The PDK used here is ASAP7 with modified .lib files: the timing, capacitance and power values were changed, while the .lef, .gds and wire RC files are unchanged. All results below are for the modified .lib, and differ from what the original PDK gives.

## src/rtl/nibble_add_seq.sv

```systemverilog
// Sequential WIDTH-bit adder sharing one 4-bit ripple adder, one nibble per clock, LSB nibble first.
// Optional subtract mode enabled by defining NIBBLE_ADD_SEQ_SUB_EN.
module adder4bit (
    input  logic [3:0] a,
    input  logic [3:0] b,
    input  logic       cin,
    output logic [3:0] s,
    output logic       cout
);
    logic [4:0] c;

    assign c[0] = cin;

    genvar gi;
    generate
        for (gi = 0; gi < 4; gi++) begin : g_fa
            assign s[gi]     = a[gi] ^ b[gi] ^ c[gi];
            assign c[gi + 1] = (a[gi] & b[gi]) | (c[gi] & (a[gi] ^ b[gi]));
        end
    endgenerate

    assign cout = c[4];
endmodule

module nibble_add_seq #(
    parameter int WIDTH = 16
) (
    input  logic             clk,
    input  logic             rst_n,
    input  logic             in_valid,
    output logic             in_ready,
    input  logic [WIDTH-1:0] op_a,
    input  logic [WIDTH-1:0] op_b,
    input  logic             cin,
`ifdef NIBBLE_ADD_SEQ_SUB_EN
    input  logic             sub,
`endif
    output logic             out_valid,
    input  logic             out_ready,
    output logic [WIDTH-1:0] sum,
    output logic             cout,
    output logic             busy
);
    localparam int N  = WIDTH / 4;
    localparam int CW = (N > 1) ? $clog2(N) : 1;

    localparam logic [1:0] IDLE = 2'd0;
    localparam logic [1:0] RUN  = 2'd1;
    localparam logic [1:0] DONE = 2'd2;

    logic [1:0]       state_reg, state_next;
    logic [WIDTH-1:0] a_reg, a_next;
    logic [WIDTH-1:0] b_reg, b_next;
    logic [WIDTH-1:0] sum_reg, sum_next;
    logic             carry_reg, carry_next;
    logic [CW-1:0]    cnt_reg, cnt_next;

    logic [3:0] b_nib;
    logic [3:0] s_nib;
    logic       c_nib;
    logic       init_carry;
    logic       accept;

`ifdef NIBBLE_ADD_SEQ_SUB_EN
    logic sub_reg, sub_next;

    // Two's-complement subtract: invert B at the adder input and start with carry 1.
    assign b_nib      = b_reg[3:0] ^ {4{sub_reg}};
    assign init_carry = sub ? 1'b1 : cin;
`else
    assign b_nib      = b_reg[3:0];
    assign init_carry = cin;
`endif

    adder4bit u_adder (
        .a    (a_reg[3:0]),
        .b    (b_nib),
        .cin  (carry_reg),
        .s    (s_nib),
        .cout (c_nib)
    );

    assign in_ready  = (state_reg == IDLE) && rst_n;
    assign accept    = in_valid && in_ready;
    assign out_valid = (state_reg == DONE);
    assign busy      = (state_reg == RUN);
    assign sum       = sum_reg;
    assign cout      = carry_reg;

    always_comb begin
        state_next = state_reg;
        a_next     = a_reg;
        b_next     = b_reg;
        sum_next   = sum_reg;
        carry_next = carry_reg;
        cnt_next   = cnt_reg;
`ifdef NIBBLE_ADD_SEQ_SUB_EN
        sub_next   = sub_reg;
`endif
        case (state_reg)
            IDLE: begin
                if (accept) begin
                    a_next     = op_a;
                    b_next     = op_b;
                    carry_next = init_carry;
                    sum_next   = '0;
                    cnt_next   = '0;
`ifdef NIBBLE_ADD_SEQ_SUB_EN
                    sub_next   = sub;
`endif
                    state_next = RUN;
                end
            end
            RUN: begin
                a_next     = a_reg >> 4;
                b_next     = b_reg >> 4;
                // New nibble enters at the top so the last step leaves nibble 0 at the bottom.
                sum_next   = sum_reg >> 4;
                sum_next[WIDTH-1 -: 4] = s_nib;
                carry_next = c_nib;
                if (cnt_reg == CW'(N - 1)) begin
                    state_next = DONE;
                end else begin
                    cnt_next = cnt_reg + 1'b1;
                end
            end
            DONE: begin
                if (out_ready) begin
                    cnt_next   = '0;
                    state_next = IDLE;
                end
            end
            default: state_next = IDLE;
        endcase
    end

    always_ff @(posedge clk) begin
        if (!rst_n) begin
            state_reg <= IDLE;
            a_reg     <= '0;
            b_reg     <= '0;
            sum_reg   <= '0;
            carry_reg <= 1'b0;
            cnt_reg   <= '0;
`ifdef NIBBLE_ADD_SEQ_SUB_EN
            sub_reg   <= 1'b0;
`endif
        end else begin
            state_reg <= state_next;
            a_reg     <= a_next;
            b_reg     <= b_next;
            sum_reg   <= sum_next;
            carry_reg <= carry_next;
            cnt_reg   <= cnt_next;
`ifdef NIBBLE_ADD_SEQ_SUB_EN
            sub_reg   <= sub_next;
`endif
        end
    end
endmodule

```

## config.mk

```make
export PLATFORM = asap7
export DESIGN_NAME = nibble_add_seq
export DESIGN_NICKNAME = d
export VERILOG_FILES = /design/src/rtl/nibble_add_seq.sv
export SDC_FILE = /design/constraint.sdc
export NUM_CORES = 1
export LEC_CHECK = 0
export BUFFER_PORTS_ARGS = -buffer_cell BUFx2_ASAP7_75t_R
export CELL_PAD_IN_SITES_DETAIL_PLACEMENT = 2
export CELL_PAD_IN_SITES_GLOBAL_PLACEMENT = 2
export CORE_MARGIN = 1
export CORE_UTILIZATION = 32
export CORNER = TC
export DETAILED_ROUTE_END_ITERATION = 10
export PLACE_DENSITY = 0.83
export SLEW_MARGIN = 20
export SYNTH_ARGS = -nofsm -noshare
export SYNTH_HDL_FRONTEND = slang
export SYNTH_SLANG_ARGS = --single-unit
export TC_NLDM_LIB_FILES = /design/modified/asap7sc7p5t_AO_RVT_TT_nldm_211120.lib /design/modified/asap7sc7p5t_INVBUF_RVT_TT_nldm_220122.lib /design/modified/asap7sc7p5t_OA_RVT_TT_nldm_211120.lib /design/modified/asap7sc7p5t_SIMPLE_RVT_TT_nldm_211120.lib /design/modified/asap7sc7p5t_SEQ_RVT_TT_nldm_220123.lib
export TNS_END_PERCENT = 100
```

## constraint.sdc

```tcl
# times in ps, capacitances in fF
create_clock -name clk -period 490 [get_ports clk]
set_clock_uncertainty 15 [all_clocks]
set_input_delay 0 -clock clk [delete_from_list [all_inputs] [get_ports clk]]
set_output_delay 0 -clock clk [all_outputs]
set_load 0.5 [all_outputs]
```

## asap7_excerpts/config.mk

```make
# Some lines of asap7/config.mk
# The design's config.mk overrides what is set with ?=.
export DONT_USE_CELLS          = *x1p*_ASAP7* *xp*_ASAP7*
export DONT_USE_CELLS          += SDF* ICG*
export PLACE_DENSITY ?= 0.60
export MIN_ROUTING_LAYER       ?= M2
export MIN_CLK_ROUTING_LAYER   ?= M4
export MAX_ROUTING_LAYER       ?= M7
```

## asap7_excerpts/tech.lef

```lef
# Some lines of asap7/lef/asap7_tech_1x_201209.lef
LAYER M1
  TYPE ROUTING ;
  DIRECTION VERTICAL ;
  PITCH 0.036 ;
  WIDTH 0.018 ;
END M1
LAYER M2
  TYPE ROUTING ;
  DIRECTION HORIZONTAL ;
  WIDTH 0.018 ;
  PITCH 0.045 0.036 ;
END M2
LAYER M3
  TYPE ROUTING ;
  DIRECTION VERTICAL ;
  PITCH 0.036 ;
  WIDTH 0.018 ;
END M3
LAYER M4
  TYPE ROUTING ;
  DIRECTION HORIZONTAL ;
  PITCH 0.048 ;
  WIDTH 0.024 ;
END M4
LAYER M5
  TYPE ROUTING ;
  DIRECTION VERTICAL ;
  PITCH 0.048 ;
  WIDTH 0.024 ;
END M5
LAYER M6
  TYPE ROUTING ;
  DIRECTION HORIZONTAL ;
  PITCH 0.064 ;
  WIDTH 0.032 ;
END M6
LAYER M7
  TYPE ROUTING ;
  DIRECTION VERTICAL ;
  PITCH 0.064 ;
  WIDTH 0.032 ;
  TYPE ROUTING ;
  DIRECTION VERTICAL ;
END M7
# Some lines of asap7/lef/asap7sc7p5t_28_R_1x_220121a.lef
SITE asap7sc7p5t
  CLASS CORE ;
  SIZE 0.054 BY 0.270 ;
END asap7sc7p5t
```

## asap7_excerpts/setRC.tcl

```tcl
# Some lines of asap7/setRC.tcl
# kohm/um and fF/um, for estimates until the routed wires are extracted.
set_layer_rc -layer M2 -resistance 4.62311E-02 -capacitance 1.84542E-01
set_layer_rc -layer M3 -resistance 3.63251E-02 -capacitance 1.53955E-01
set_layer_rc -layer M4 -resistance 2.03083E-02 -capacitance 1.89434E-01
set_layer_rc -layer M5 -resistance 1.93005E-02 -capacitance 1.71593E-01
set_layer_rc -layer M6 -resistance 1.18619E-02 -capacitance 1.76146E-01
set_layer_rc -layer M7 -resistance 1.25311E-02 -capacitance 1.47030E-01
set_wire_rc -signal -resistance 3.23151E-02 -capacitance 1.73323E-01
set_wire_rc -clock -resistance 5.13971E-02 -capacitance 1.44549E-01
```

## asap7_excerpts/modified/cells.lib

```liberty
/* Modified .lib (not the original ASAP7 values) */
/* Excerpt of the modified library that the flow read. Cells: for some kinds of gate, the type with
   the most instances after synthesis of the first run. It also covers part of the worst setup path
   after synthesis of the first run. Delay tables are given for some arcs of that path, cut to the
   rows and columns near its slews and loads. Where several tables fit an arc's edges, the slowest
   sets its delay; tables that set no delay on this path are left out. The other tables are samples,
   cut to their first index points. Units and nominal conditions, the same in each file, are given
   once. Everything else is left out. */
/* /design/modified/asap7sc7p5t_AO_RVT_TT_nldm_211120.lib (modified) */
library (asap7sc7p5t_AO_RVT_TT_nldm_211120) {
  delay_model : table_lookup;
  capacitive_load_unit (1,ff);
  leakage_power_unit : "1pW";
  time_unit : "1ps";
  voltage_unit : "1V";
  nom_voltage : 0.7;
  lu_table_template (delay_template_7x7_x1) {
    variable_1 : input_net_transition;
    variable_2 : total_output_net_capacitance;
  }
  power_lut_template (power_template_7x7_x1) {
    variable_1 : input_transition_time;
    variable_2 : total_output_net_capacitance;
  }
  cell (AO21x1_ASAP7_75t_R) {
    area : 0.08748;
    pin (Y) {
      direction : output;
      function : "(A1 * A2) + (B)";
      timing () {
        related_pin : "B";
        timing_sense : positive_unate;
        timing_type : combinational;
        when : "(!A1 * A2)";
        cell_rise (delay_template_7x7_x1) {
          index_1 ("10, 20, 40");
          index_2 ("0.72, 1.44, 2.88");
          values ( \
            "15.2043, 18.2332, 23.9684", \
            "18.1133, 21.1514, 26.8984", \
            "22.177, 25.2633, 31.0721" \
          );
        }
      }
    }
    pin (A1) {
      direction : input;
      capacitance : 0.639429;
    }
    pin (A2) {
      direction : input;
      capacitance : 0.655523;
    }
    pin (B) {
      direction : input;
      capacitance : 0.656348;
    }
  }
  cell (AO32x1_ASAP7_75t_R) {
    area : 0.11664;
    leakage_power () {
      value : 143.927;
    }
    pin (Y) {
      direction : output;
      function : "(A1 * A2 * A3) + (B1 * B2)";
      internal_power () {
        related_pin : "B2";
        when : "(!A1 * !A2 * !A3 * B1)";
        rise_power (power_template_7x7_x1) {
          index_1 ("5, 10, 20");
          index_2 ("0.72, 1.44, 2.88");
          values ( \
            "0.0565032, 0.0585525, 0.0606639", \
            "0.055115, 0.0571406, 0.0593054", \
            "0.0529847, 0.0544978, 0.0560978" \
          );
        }
      }
    }
    pin (A1) {
      direction : input;
      capacitance : 0.577759;
    }
    pin (A2) {
      direction : input;
      capacitance : 0.479403;
    }
    pin (A3) {
      direction : input;
      capacitance : 0.535126;
    }
    pin (B1) {
      direction : input;
      capacitance : 0.509509;
    }
    pin (B2) {
      direction : input;
      capacitance : 0.461303;
    }
  }
}
/* /design/modified/asap7sc7p5t_INVBUF_RVT_TT_nldm_220122.lib (modified) */
library (asap7sc7p5t_INVBUF_RVT_TT_nldm_211120) {
  lu_table_template (delay_template_7x7_x1) {
    variable_1 : input_net_transition;
    variable_2 : total_output_net_capacitance;
  }
  cell (BUFx2_ASAP7_75t_R) {
    area : 0.0729;
    leakage_power () {
      value : 94.1339;
    }
    pin (Y) {
      direction : output;
      function : "A";
      timing () {
        related_pin : "A";
        timing_sense : positive_unate;
        timing_type : combinational;
        cell_rise (delay_template_7x7_x1) {
          index_1 ("5, 10, 20");
          index_2 ("1.44, 2.88, 5.76");
          values ( \
            "22.6236, 27.053, 35.0348", \
            "24.9984, 29.3348, 37.4628", \
            "29.3142, 33.6798, 41.6263" \
          );
        }
      }
    }
    pin (A) {
      direction : input;
      capacitance : 0.614421;
    }
  }
  cell (INVx1_ASAP7_75t_R) {
    area : 0.04374;
    leakage_power () {
      value : 39.3923;
    }
    pin (Y) {
      direction : output;
      function : "!A";
      timing () {
        related_pin : "A";
        timing_sense : negative_unate;
        timing_type : combinational;
        cell_fall (delay_template_7x7_x1) {
          index_1 ("40, 80, 160");
          index_2 ("1.44, 2.88");
          values ( \
            "22.9912, 31.7123", \
            "30.5961, 42.8236", \
            "40.2982, 57.2315" \
          );
        }
      }
    }
    pin (A) {
      direction : input;
      capacitance : 0.68812;
    }
  }
}
/* /design/modified/asap7sc7p5t_OA_RVT_TT_nldm_211120.lib (modified) */
library (asap7sc7p5t_OA_RVT_TT_nldm_211120) {
  lu_table_template (delay_template_7x7_x1) {
    variable_1 : input_net_transition;
    variable_2 : total_output_net_capacitance;
  }
  power_lut_template (power_template_7x7_x1) {
    variable_1 : input_transition_time;
    variable_2 : total_output_net_capacitance;
  }
  cell (OA211x2_ASAP7_75t_R) {
    area : 0.11664;
    leakage_power () {
      value : 142.601;
    }
    pin (Y) {
      direction : output;
      function : "(A1 * B * C) + (A2 * B * C)";
      timing () {
        related_pin : "A2";
        timing_sense : positive_unate;
        timing_type : combinational;
        cell_rise (delay_template_7x7_x1) {
          index_1 ("10, 20, 40");
          index_2 ("1.44, 2.88");
          values ( \
            "29.9074, 34.5004", \
            "33.2896, 37.917", \
            "39.5251, 44.0905" \
          );
        }
      }
      internal_power () {
        related_pin : "C";
        when : "(!A1 * A2 * B)";
        rise_power (power_template_7x7_x1) {
          index_1 ("5, 10");
          index_2 ("1.44, 2.88");
          values ( \
            "0.189749, 0.195982", \
            "0.187762, 0.194135" \
          );
        }
      }
    }
    pin (A1) {
      direction : input;
      capacitance : 0.668686;
    }
    pin (A2) {
      direction : input;
      capacitance : 0.708164;
    }
    pin (B) {
      direction : input;
      capacitance : 0.539522;
    }
    pin (C) {
      direction : input;
      capacitance : 0.554102;
    }
  }
}
/* /design/modified/asap7sc7p5t_SIMPLE_RVT_TT_nldm_211120.lib (modified) */
library (asap7sc7p5t_SIMPLE_RVT_TT_nldm_211120) {
  lu_table_template (delay_template_7x7_x1) {
    variable_1 : input_net_transition;
    variable_2 : total_output_net_capacitance;
  }
  cell (AND3x1_ASAP7_75t_R) {
    area : 0.08748;
    leakage_power () {
      value : 127.965;
    }
    pin (Y) {
      direction : output;
      function : "(A * B * C)";
      timing () {
        related_pin : "C";
        timing_sense : positive_unate;
        timing_type : combinational;
        cell_rise (delay_template_7x7_x1) {
          index_1 ("40, 80");
          index_2 ("0.72, 1.44, 2.88");
          values ( \
            "44.5641, 50.4532, 60.5283", \
            "51.4086, 57.4212, 67.6838" \
          );
        }
      }
    }
    pin (A) {
      direction : input;
      capacitance : 0.796169;
    }
    pin (B) {
      direction : input;
      capacitance : 0.74657;
    }
    pin (C) {
      direction : input;
      capacitance : 0.745591;
    }
  }
  cell (FAx1_ASAP7_75t_R) {
    area : 0.20412;
    leakage_power () {
      value : 142.167;
    }
    pin (CON) {
      direction : output;
      function : "(!A * !B) + (!A * !CI) + (!B * !CI)";
      timing () {
        related_pin : "CI";
        timing_sense : negative_unate;
        timing_type : combinational;
        when : "(!A * B)";
        cell_rise (delay_template_7x7_x1) {
          index_1 ("10, 20, 40, 80, 160");
          index_2 ("0.72, 1.44");
          values ( \
            "27.2983, 35.1935", \
            "31.4028, 39.4166", \
            "40.0965, 48.3941", \
            "52.2796, 63.4577", \
            "69.1371, 83.7124" \
          );
        }
      }
    }
    pin (SN) {
      direction : output;
      function : "(A * B * !CI) + (A * !B * CI) + (!A * B * CI) + (!A * !B * !CI)";
    }
    pin (A) {
      direction : input;
      capacitance : 2.83179;
    }
    pin (B) {
      direction : input;
      capacitance : 3.0949;
    }
    pin (CI) {
      direction : input;
      capacitance : 2.31641;
    }
  }
  cell (NAND2x1_ASAP7_75t_R) {
    area : 0.08748;
    leakage_power () {
      value : 109.483;
    }
    pin (Y) {
      direction : output;
      function : "(!A) + (!B)";
      timing () {
        related_pin : "A";
        timing_sense : negative_unate;
        timing_type : combinational;
        cell_rise (delay_template_7x7_x1) {
          index_1 ("5, 10");
          index_2 ("0.72, 1.44");
          values ( \
            "10.7922, 13.875", \
            "12.5762, 15.7602" \
          );
        }
      }
    }
    pin (A) {
      direction : input;
      capacitance : 1.13871;
    }
    pin (B) {
      direction : input;
      capacitance : 1.13888;
    }
  }
  cell (OR3x1_ASAP7_75t_R) {
    area : 0.08748;
    leakage_power () {
      value : 146.204;
    }
    pin (Y) {
      direction : output;
      function : "(A) + (B) + (C)";
      timing () {
        related_pin : "A";
        timing_sense : positive_unate;
        timing_type : combinational;
        cell_rise (delay_template_7x7_x1) {
          index_1 ("5, 10");
          index_2 ("0.72, 1.44, 2.88");
          values ( \
            "21.1545, 26.0204, 35.2673", \
            "23.8188, 28.6755, 37.9371" \
          );
        }
      }
    }
    pin (A) {
      direction : input;
      capacitance : 0.822198;
    }
    pin (B) {
      direction : input;
      capacitance : 0.768756;
    }
    pin (C) {
      direction : input;
      capacitance : 0.769154;
    }
  }
}
/* /design/modified/asap7sc7p5t_SEQ_RVT_TT_nldm_220123.lib (modified) */
library (asap7sc7p5t_SEQ_RVT_TT_nldm_220123) {
  lu_table_template (delay_template_7x7) {
    variable_1 : input_net_transition;
    variable_2 : total_output_net_capacitance;
  }
  power_lut_template (passive_power_template_7x1) {
    variable_1 : input_transition_time;
  }
  cell (DFFHQNx1_ASAP7_75t_R) {
    area : 0.2916;
    leakage_power () {
      value : 280.279;
    }
    pin (QN) {
      direction : output;
      function : "IQN";
      timing () {
        related_pin : "CLK";
        timing_sense : non_unate;
        timing_type : rising_edge;
        cell_fall (delay_template_7x7) {
          index_1 ("5, 10, 20");
          index_2 ("1.44, 2.88");
          values ( \
            "81.0066, 94.3118", \
            "83.7864, 97.093", \
            "89.023, 102.327" \
          );
        }
      }
    }
    pin (CLK) {
      direction : input;
      capacitance : 0.488978;
      internal_power () {
        when : "(!D * !QN)";
        fall_power (passive_power_template_7x1) {
          index_1 ("5, 10");
          values ( \
            "0.430378, 0.427804" \
          );
        }
      }
    }
    pin (D) {
      direction : input;
      capacitance : 0.575587;
    }
    ff (IQN,IQNN) {
      clocked_on : "CLK";
      next_state : "!D";
    }
  }
}
```

# results with the modified .lib
# == Yosys cells after proc, flatten, opt, wreduce, memory -nomap -nowiden ==
# Cells that the tools add are included.
# word_totals
elab_cells,57
reg_bits,53
# classes
add_sub_neg,1
eq_ne,7
n_mux,15
reduce_logical,8
n_bitwise,20
# ops
operator,count
$pmux W16 S2,3
$mux W16,3
$pmux W2 S3,2
$mux W2,5
$and A1 B1 Y1,8
$xor A1 B1 Y1,8
$eq A2 B2 Y1 const B,2
$ne A2 B1 Y1 const B,2
$ne A2 B2 Y1 const B,2
$or A1 B1 Y1,4
$reduce_and A4 Y1,1
$reduce_and A3 Y1,1
$reduce_bool A3 Y1,1
$add A2 B1 Y2 const B,1
$eq A2 B1 Y1 const B,1
$logic_and A1 B1 Y1,2
$logic_not A2 Y1,1
$pmux W1 S2,1
$reduce_and A2 Y1,1
$reduce_bool A2 Y1,1
$mux W1,1

# == Logic depth before layout (Yosys ltp) ==
# Gate-level depths: netlist of the first run.
# depth
depth_word,10
ltp_mapped,10

# == Cells and area by module ==
# A second synthesis of the first run with hierarchy kept.
# unflattened
hier_cells,288
area_unflattened_um2,36.640
# by_module_without_submodules
mod,area_per_inst_um2,cells_per_inst,instances
nibble_add_seq,35.356,276,1
adder4bit,1.283,12,1

# == Worst setup path before layout of the first run ==
# No wires, ideal clock.
# synth_path
kind,reg2reg
start,register carry_reg (netlist: cout)
end,register carry_reg (netlist: cout)
arrival_time_ps,455.9
path_buffers,0
setup_time_ps,32.6
path_stages_with_launch,11
slack_ps,-13.4
path_cell_list,DFFHQNx1 -> INVx1 -> FAx1 -> FAx1 -> INVx1 -> FAx1 -> INVx1 -> FAx1 -> AND3x1 -> AO21x1 -> OA211x2
# synth_via
elab_chain_len,9
# synth_rtl
element,line_no,source
from (decl),55,"logic carry_reg, carry_next;"
from (signal assigned),153,carry_reg <= carry_next;
$and A1 B1 Y1,18,assign c[gi + 1] = (a[gi] & b[gi]) | (c[gi] & (a[gi] ^ b[gi]));
$or A1 B1 Y1,18,
$and A1 B1 Y1,18,
$or A1 B1 Y1,18,
$and A1 B1 Y1,18,
$or A1 B1 Y1,18,
$and A1 B1 Y1,18,
$or A1 B1 Y1,18,
$pmux W1 S2,100,case (state_reg)
# Every way passes these cells.
# A chain may end at the register's enable or synchronous reset.

# == Worst setup path in the final report of the first run ==
# layout_path
start,register b_reg[0]
end,register carry_reg (netlist: cout)
# layout_via
elab_chain_len,10
# layout_rtl
element,line_no,source
from (decl),53,"logic [WIDTH-1:0] b_reg, b_next;"
from (signal assigned),151,b_reg <= b_next;
$xor A1 B1 Y1,18,
$and A1 B1 Y1,18,
$or A1 B1 Y1 *,18,
$and A1 B1 Y1 *,18,
$or A1 B1 Y1 *,18,
$and A1 B1 Y1 *,18,
$or A1 B1 Y1 *,18,
$and A1 B1 Y1 *,18,
$or A1 B1 Y1 *,18,
$pmux W1 S2 *,100,
# Every way passes the cells marked *; elsewhere a longest branch is shown, timed or not.

# == Cells and area after synthesis of the first run, for the excerpt's cell types ==
# synth_cells_by_type
cell,count,total_area_um2
INVx1,54,2.362
DFFHQNx1,53,15.455
AND3x1,29,2.537
OR3x1,26,2.274
AO32x1,24,2.799
OA211x2,24,2.799
BUFx2,15,1.094
NAND2x1,6,0.525
FAx1,4,0.816
AO21x1,4,0.350
types not in the excerpt (13),48,5.234
all cells,287,36.246

# == Worst setup path after synthesis of the first run, arc by arc ==
# No wires, ideal clock.
# synth_path_start
kind,reg2reg
launch_clock_arrival_ps,0.0
# synth_arcs
cell,pins,edges,input_slew_ps,fanout,output_load_fF,cell_delay_ps
DFFHQNx1,CLK->QN,rise->fall,0.0,2,1.78,81.4
INVx1,A->Y,fall->rise,43.7,2,3.33,40.1
FAx1,A->CON,rise->fall,49.5,1,2.32,47.1
FAx1,CI->CON,fall->rise,64.5,1,0.69,47.1
INVx1,A->Y,rise->fall,64.4,1,2.32,34.2
FAx1,CI->CON,fall->rise,38.5,1,0.69,39.1
INVx1,A->Y,rise->fall,61.9,1,2.32,33.6
FAx1,CI->CON,fall->rise,37.8,1,0.75,39.5
AND3x1,C->Y,rise->rise,62.9,1,0.65,47.9
AO21x1,B->Y,rise->rise,20.2,1,0.71,18.1
OA211x2,A2->Y,rise->rise,11.6,1,0.58,27.7
# synth_path_end
arrival_time_ps,455.9
required_ps,442.4
slack_ps,-13.4

# results with the modified .lib
==> out/qor.yml, run 1 <==
io_buffers: 56
mostFrequentLayoutCells: "BUFx2 (143), INVx1 (52), DFFHQNx1 (51)"
synth_top_area_frac: 0.426
ys_types: 23
cp.required_ps: 535
grt_usage: 0.0726
dieArea_um2: 160
wl_per_cell_um: 1.93
endpoint_kind: "register"
tightest_slew_ps: 203
cts_tree: "done"
vias: 3081
dp_hpwl_um: 555
path_common_cell: "FAx1"
synth_warnings: 1
crit_chain: "INVx2 > FAx1 > FAx1 > INVx1 > FAx1 > INVx1 > FAx1 > AND3x1 > AO21x1 > OA211x2"
die_x_um: 12.6
fin_crit_ps: 517
drt_wl_total_um: 948
fin_crit_sh: 1.05
holdPathStages: 5
critPathSlowestCell: "DFFHQNx1"
critPathLaunchType: "register"
overflow: 0
grt_start_max_net_pins: 52
cts.root.buffer_cell: "BUFx2"
hp-class: "primary input to register"
yosysTopAreaCell: "DFFHQNx1"
peakVddDrop_uv: 1430
die_h_um: 12.6
drive_gt1_frac: 0.510
clkTransAtPathRegs_ps: 62
postSynthCellCount: 287
htree_levels: 2
cts_buffer_depth: 2
core_um2: 111
first_pass_iters: 4
r2r_slack_ps: -27
ys_top_cells_by_area: "DFFHQNx1 (43%), AO32x1 (7.7%), OA211x2 (7.7%)"
reg2reg_from: "b_reg[0]$_SDFFE_PN0P_"
grt_pass1_vias: 3140
worst_slack_ps: -26.7
total_power_uw: 235
hold_viol: 0
setup_viol: 1
fmax_mhz: 1940
worstReg2RegEnd: "cout$_SDFFE_PN0P_"
num_rows: 39
post-place-ws_ps: -22.7
final_core_util: 0.428
critPathBufInv: 3
syn_nets: 328
layout_commonest_cell: "BUFx2"
syn_to_final_growth_pct: 31.6
path_max_fanout: 2
initial_core_util: 0.325
num_antenna_cells: 0
worstSetupPathType: "register to register"
numCtsBuffers: 5
leakage_nw: 41.0
slew_headroom: 0.366
p_per_area_nw_per_um2: 4920
cpLargestDelayFamily: "adder cells"
routed_via_density: 6.26
drv_cap: 0
outcome: "finished, violations left"
final_antenna_net_count: 0
max_stage_delay_ps: 105
avgSynthCellArea_um2: 0.126
synth_area_um2: 36.2
finalNetCount: 454
ys_seq_area_frac: 0.426
min_to: "a_reg[9]$_SDFFE_PN0P_"
r2r_cells: 10
rsz0062_at_grt: "yes"
clock_sinks: 53
boundaryPins: 57
worstHoldStart: "op_a[9]"
final_max_slew_viol_count: 0
arrival_ps: 562
place_congestion: 0.552
grt_pass1_wl_mm: 1.52
violations: "negative setup slack"
drcViolationCount: 0
ys_seq_elements: 53
dr.first_iter.drc_count: 98
clk_latency_ps: 81
-- synthesized netlist by cell type, drive strengths merged --
cell type	number
DFFHQN	53
BUF	26
OAI22	1
NAND2	6
OR3	26
AO21	5
AND3	29
AND2	3
OR4	1
AOI211	1
AND4	3
AO32	24
FA	4
AOI21	1
INV	56
OA211	24
OA21	24
-- worst reg2reg max path, stage by stage (launching register included) --
cell	delay (ps)
DFFHQNx1	105
INVx2	30
FAx1	48
FAx1	48
INVx1	35
FAx1	41
INVx1	35
FAx1	42
AND3x1	50
AO21x1	19
OA211x2	28
-- cell families after synthesis --
family / synth area share
AND/OR/NAND/NOR: 0.166
buffers and inverters: 0.139
adder cells (fa/ha/maj): 0.0225
AO/OA/AOI/OAI: 0.247
flip-flops: 0.426
-- per-layer routing --
layer / vias up / part of all wire / global-route usage / routed length, µm
M1: 1240 / - / - / -
M5: 0 / 0.030 / 0.0168 / 28
M6: 0 / 0 / 0 / 0
M7: - / 0 / 0 / 0
M2: 1688 / 0.38 / 0.149 / 359
M4: 34 / 0.052 / 0.0202 / 49
M3: 119 / 0.54 / 0.164 / 511
-- metrics by stage --
stage | hold WS (ps) | setup TNS [ps] | area [µm²] | std cells
5_1_grt | 6.01 | -48.1 | 47.7 | 492
3_5_place_dp | 9.04 | -22.7 | 40.8 | 401
4_1_cts | 0.339 | -30.9 | 47.6 | 491
2_1_floorplan | -13.7 | -5.14 | 36.3 | 287
6_report | 8.39 | -26.7 | 47.7 | 492
3_3_place_gp | 8.60 | -16.7 | 40.8 | 401
-- final cells by class --
class,count,area [µm²]
flip-flops and latches,53,15.5
well taps,78,2.27
fillers,778,63.7
repair buffers,145,10.7
multi-input cells,152,15.8
inverters,56,2.60
clock buffers,8,0.846
-- where the power goes --
part | internal, mW | total [mW] | switching, mW
clock network | 0.0234 | 0.0640 | 0.0407
registers | 0.104 | 0.109 | 0.00513
logic | 0.0295 | 0.0619 | 0.0324
total | 0.156 | 0.235 | 0.0782
-- worst max-delay path by stage --
stage,slack [ps],cells after the start,startpoint,endpoint
finish,-27,10,b_reg[0]$_SDFFE_PN0P_,cout$_SDFFE_PN0P_
global route,-41,10,b_reg[0]$_SDFFE_PN0P_,cout$_SDFFE_PN0P_
CTS,-31,10,cout$_SDFFE_PN0P_,cout$_SDFFE_PN0P_
detailed placement,-23,10,a_reg[0]$_SDFFE_PN0P_,cout$_SDFFE_PN0P_
global placement,-17,10,a_reg[0]$_SDFFE_PN0P_,cout$_SDFFE_PN0P_
floorplan,-5,10,cout$_SDFFE_PN0P_,cout$_SDFFE_PN0P_
-- what timing repair did --
item,4_1_cts,5_1_grt
setup endpoints to repair,1,2
gates resized for setup,1,0
hold endpoints to repair,37,0
hold buffers,81,0
pin swaps,1,1
setup buffers,1,1
(Power assumes the default switching activity.)
==> inputs of run 2 (changes only) <==
RECOVER_POWER = 100   (was default)
# results with the modified .lib
==> out/qor.yml, run 2 (synthesis gave the netlist of run 1 again) <==
hp-class: "primary input to register"
routed_via_density: 6.26
finalNetCount: 454
worstSetupPathType: "register to register"
final_core_util: 0.428
clk_latency_ps: 81
crit_chain: "INVx2 > FAx1 > FAx1 > INVx1 > FAx1 > INVx1 > FAx1 > AND3x1 > AO21x1 > OA211x2"
pwr-share-seq: 0.463
drt_wl_total_um: 948
setup_viol: 1
cp.required_ps: 535
die_x_um: 12.6
peakVddDrop_uv: 1370
drcViolationCount: 0
place_congestion: 0.552
violations: "negative setup slack"
total_power_uw: 235
worstHoldStart: "op_a[9]"
r2r_slack_ps: -27
use_m4: 0.0202
worstReg2RegEnd: "cout$_SDFFE_PN0P_"
holdPathStages: 5
finalSetupTns_ps: -26.7
htree_levels: 2
leakage_nw: 40.9
grt_pass1_wl_mm: 1.52
reg2reg_from: "b_reg[0]$_SDFFE_PN0P_"
drive_gt1_frac: 0.507
fin_cells: 492
num_antenna_cells: 0
syn_to_final_growth_pct: 31.5
core_um2: 111
dp_hpwl_um: 555
use_m3: 0.164
dieArea_um2: 160
grt_start_max_net_pins: 52
power_switching_share: 0.333
fin_crit_sh: 1.05
grt_pass1_vias: 3140
post-place-ws_ps: -22.7
initial_core_util: 0.325
numCtsBuffers: 5
power_frac_clock: 0.273
worst_slack_ps: -26.7
whs_ps: 8.39
p_per_area_nw_per_um2: 4920
dr.first_iter.drc_count: 98
slew_headroom: 0.366
rsz0062_at_grt: "yes"
max_stage_delay_ps: 105
boundaryPins: 57
dp_cells: 401
comb_power_share: 0.264
critPathSlowestCell: "DFFHQNx1"
p_int_uw: 156
hold_viol: 0
num_rows: 39
cts_tree: "done"
endpoint_kind: "register"
overflow: 0
layout_commonest_cell: "BUFx2"
fin_crit_ps: 517
outcome: "finished, violations left"
m2_usage: 0.149
final_antenna_net_count: 0
io_buffers: 56
fmax_mhz: 1940
wl_per_cell_um: 1.93
arrival_ps: 562
cts_buffer_depth: 2
p_sw_uw: 78.2
final_max_slew_viol_count: 0
path_common_cell: "FAx1"
r2r_cells: 10
min_to: "a_reg[9]$_SDFFE_PN0P_"
first_pass_iters: 4
clkTransAtPathRegs_ps: 62
critPathLaunchType: "register"
mostFrequentLayoutCells: "BUFx2 (144), INVx1 (52), DFFHQNx1 (52)"
path_max_fanout: 2
drv_cap: 0
top_usage_layer: "M3"
cts.root.buffer_cell: "BUFx2"
clock_sinks: 53
vias: 3081
tightest_slew_ps: 203
fin_area_um2: 47.7
die_h_um: 12.6
grt_usage: 0.0726
postPlaceCellArea_um2: 40.8
## run 2: cell count changes in the layout (fill, tap and decap cells not counted)
cell,delta
DFFHQNx1,+1
DFFHQNx2,-1
BUFx3,-1
BUFx2,+1
## run 2: timing repair
item	CTS	global route
endpoints found under the setup margin	1	2
pin swaps	1	1
setup buffers	1	1
hold endpoints to repair	37	0
hold buffers	81	0
gates resized for setup	1	0
## run 2: worst max path at each step
stage | cells after the start | endpoint | startpoint
6_report | 10 | cout$_SDFFE_PN0P_ | b_reg[0]$_SDFFE_PN0P_
5_1_grt | 10 | cout$_SDFFE_PN0P_ | b_reg[0]$_SDFFE_PN0P_
4_1_cts | 10 | cout$_SDFFE_PN0P_ | cout$_SDFFE_PN0P_
3_5_place_dp | 10 | cout$_SDFFE_PN0P_ | a_reg[0]$_SDFFE_PN0P_
3_3_place_gp | 10 | cout$_SDFFE_PN0P_ | a_reg[0]$_SDFFE_PN0P_
2_1_floorplan | 10 | cout$_SDFFE_PN0P_ | cout$_SDFFE_PN0P_
## run 2: routing by layer
metal / wire length [µm] / up-vias / part of all wire
M1: - / 1240 / -
M2: 359 / 1688 / 0.38
M3: 511 / 119 / 0.54
M4: 49 / 34 / 0.052
M5: 28 / 0 / 0.030
M6: 0 / 0 / 0
M7: 0 / - / 0
## run 2: power by group through the flow
stage / clock [mW] / sequential (mW) / combinational [mW]
4_1_cts: 0.0652 / 0.109 / 0.0614
3_3_place_gp: 0 / 0.113 / 0.0508
6_report: 0.0640 / 0.109 / 0.0619
3_5_place_dp: 0 / 0.113 / 0.0513
2_1_floorplan: 0 / 0.112 / 0.0437
5_1_grt: 0.0691 / 0.109 / 0.0654
## run 2: cell type report
type,instances,area [µm²]
clock buffers,8,0.846
fillers,778,63.8
inverters,56,2.60
multi-input cells,152,15.8
flip-flops and latches,53,15.5
well taps,78,2.27
repair buffers,145,10.7
## run 2: worst max-delay path: cells and delay by family (launching register included)
kind / cells / cell delay, ps
and+or+nand+nor: 1 / 50
buffers and inverters: 3 / 99
DFF: 1 / 105
AOI/OAI and AO/OA: 2 / 47
adders and majority gates: 4 / 178
==> inputs of run 3 (changes only) <==
ABC_AREA = 1   (was default)
CORE_UTILIZATION = 33   (was 32)
PLACE_DENSITY = 0.82   (was 0.83)
# results with the modified .lib
==> out/qor.yml, run 3 <==
tightest_slew_ps: 204
die_x_um: 13.0
endpoint_kind: "register"
critPathLaunchType: "register"
grt_pass1_wl_mm: 1.50
wl_m4_um: 47
drcViolationCount: 0
critPathBufInv: 3
cts_tree: "done"
grt_usage: 0.0689
synth_top_area_frac: 0.385
ys_types: 22
core_um2: 118
power_switching_share: 0.379
clk_latency_ps: 82
hp-class: "primary input to register"
comb_power_share: 0.293
synth_warnings: 1
die_h_um: 13.0
mostFrequentLayoutCells: "BUFx2 (202), NOR2x1 (71), DFFHQNx1 (53)"
grt_start_max_net_pins: 43
drv_cap: 0
setup_viol: 1
critPathSlowestCell: "DFFHQNx1"
fin_cells: 566
wl_per_cell_um: 1.93
hold_viol: 0
overflow: 0
fill_cells: 822
cts_buffer_depth: 2
vias: 3250
path_common_cell: "FAx1"
initial_core_util: 0.339
yosys-top-cells-count: "NOR2x1 (71), DFFHQNx1 (53), AO21x1 (34)"
p_int_uw: 161
grt_pass1_vias: 3217
num_antenna_cells: 0
path_max_fanout: 2
first_pass_iters: 2
fin_crit_ps: 499
final_antenna_net_count: 0
fmax_mhz: 2000
syn_to_final_growth_pct: 39.9
max_stage_delay_ps: 106
yosysTopAreaCell: "DFFHQNx1"
num_rows: 40
dp_cells: 413
cts.root.buffer_cell: "BUFx4"
yosys_most_used_dff: "DFFHQNx1"
crit_chain: "INVx2 > FAx1 > FAx1 > INVx1 > FAx1 > INVx1 > FAx1 > AOI22x1 > NOR2x1"
routed_via_density: 5.74
clkTransAtPathRegs_ps: 39
slew_headroom: 0.363
boundaryPins: 57
worst_slack_ps: -9.19
drt_wl_total_mm: 1.09
outcome: "finished, violations left"
worstSetupPathType: "register to register"
layout_commonest_cell: "BUFx2"
rsz0062_at_grt: "yes"
leakage_nw: 44.2
p_per_area_nw_per_um2: 4620
cp.required_ps: 534
syn_nets: 330
dieArea_um2: 170
route.m3.wl_um: 599
wl_m2_um: 412
ys_seq_elements: 53
place_congestion: 0.507
finalNetCount: 526
avgSynthCellArea_um2: 0.139
arrival_ps: 543
final_max_slew_viol_count: 0
p_sw_uw: 98.1
pwr-share-seq: 0.430
peakVddDrop_uv: 1680
ys_top_cells_by_area: "DFFHQNx1 (39%), NOR2x1 (15%), AOI211x1 (10%)"
drive_gt1_frac: 0.471
yosysMostFrequentCell: "NOR2x1"
cpLargestDelayFamily: "adder cells"
whs_ps: 8.86
violations: "negative setup slack"
numCtsBuffers: 5
multiInputGateArea_um2: 20.4
power_frac_clock: 0.277
io_buffers: 56
synth_area_um2: 40.1
finalSetupTns_ps: -9.19
postCtsSetupRepairBufs: 0
htree_levels: 2
dp_hpwl_um: 552
regArea_um2: 15.5
fin_crit_sh: 1.02
clock_sinks: 53
dr.first_iter.drc_count: 51
postSynth.asyncResetShare: 0
ys_seq_area_frac: 0.385
postSynthCellCount: 289
-- run 3: metal layers --
metal	up-vias	track usage	part of all wire
M7	-	0	0
M1	1333	-	-
M5	0	0.0193	0.028
M4	41	0.0203	0.043
M2	1760	0.144	0.38
M6	0	0	0
M3	116	0.150	0.55
-- run 3: path summary, 6_finish.rpt --
check                                              to             startpoint  slack (ps)  cells after the start
worst min-delay path            b_reg[5]$_SDFFE_PN0P_                op_b[5]           9                      7
worst min register to register    sum[0]$_SDFFE_PN0P_    sum[0]$_SDFFE_PN0P_          84                      3
worst max-delay path             sum[15]$_SDFFE_PN0P_  b_reg[0]$_SDFFE_PN0P_          -9                      9
worst max register to register   sum[15]$_SDFFE_PN0P_  b_reg[0]$_SDFFE_PN0P_          -9                      9
-- run 3: what timing repair did --
item	4_1_cts	5_1_grt
hold buffers	104	41
cloned	0	0
endpoints found under the setup margin	2	2
pin swaps	2	5
resized for setup	2	1
hold endpoints to repair	42	16
-- run 3: layout make-up --
type,instances,share of cell area
clock buffer,8,0.0177
inverter,30,0.0257
multi-input combinational,185,0.364
sequential,53,0.275
tap,80,0.0415
timing repair buffer,210,0.276
-- run 3: power groups by stage --
stage	Sequential, mW	Clock, mW	Combinational [mW]
after floorplan	0.115	0	0.0488
after global placement	0.115	0	0.0532
after detailed placement	0.116	0	0.0536
after CTS	0.111	0.0728	0.0682
after global routing	0.112	0.0763	0.0804
final	0.111	0.0718	0.0759
-- run 3: per-stage QoR --
stage / util / power, mW / setup slack, ps / cell area (µm²)
after global routing: 0.474 / 0.269 / -31.5 / 56.1
after floorplan: - / 0.164 / 14.3 / 40.1
final: 0.474 / 0.259 / -9.19 / 56.1
after CTS: 0.449 / 0.252 / -12.7 / 53.1
after global placement: 0.376 / 0.169 / 4.10 / 44.5
after detailed placement: 0.376 / 0.169 / -12.8 / 44.5
-- run 3: cells by family after synthesis --
family / Yosys count / synth area share
AOI/OAI and AO/OA: 92 / 0.291
adders and majority gates: 4 / 0.0203
buffers and inverters: 51 / 0.106
DFF: 53 / 0.385
and+or+nand+nor: 89 / 0.197
-- run 3: tightest hold or removal path: stages --
cell      delay, ps
BUFx2            20
BUFx2            23
BUFx2            24
AOI211x1         13
BUFx2            25
NOR2x1            8
BUFx2            23
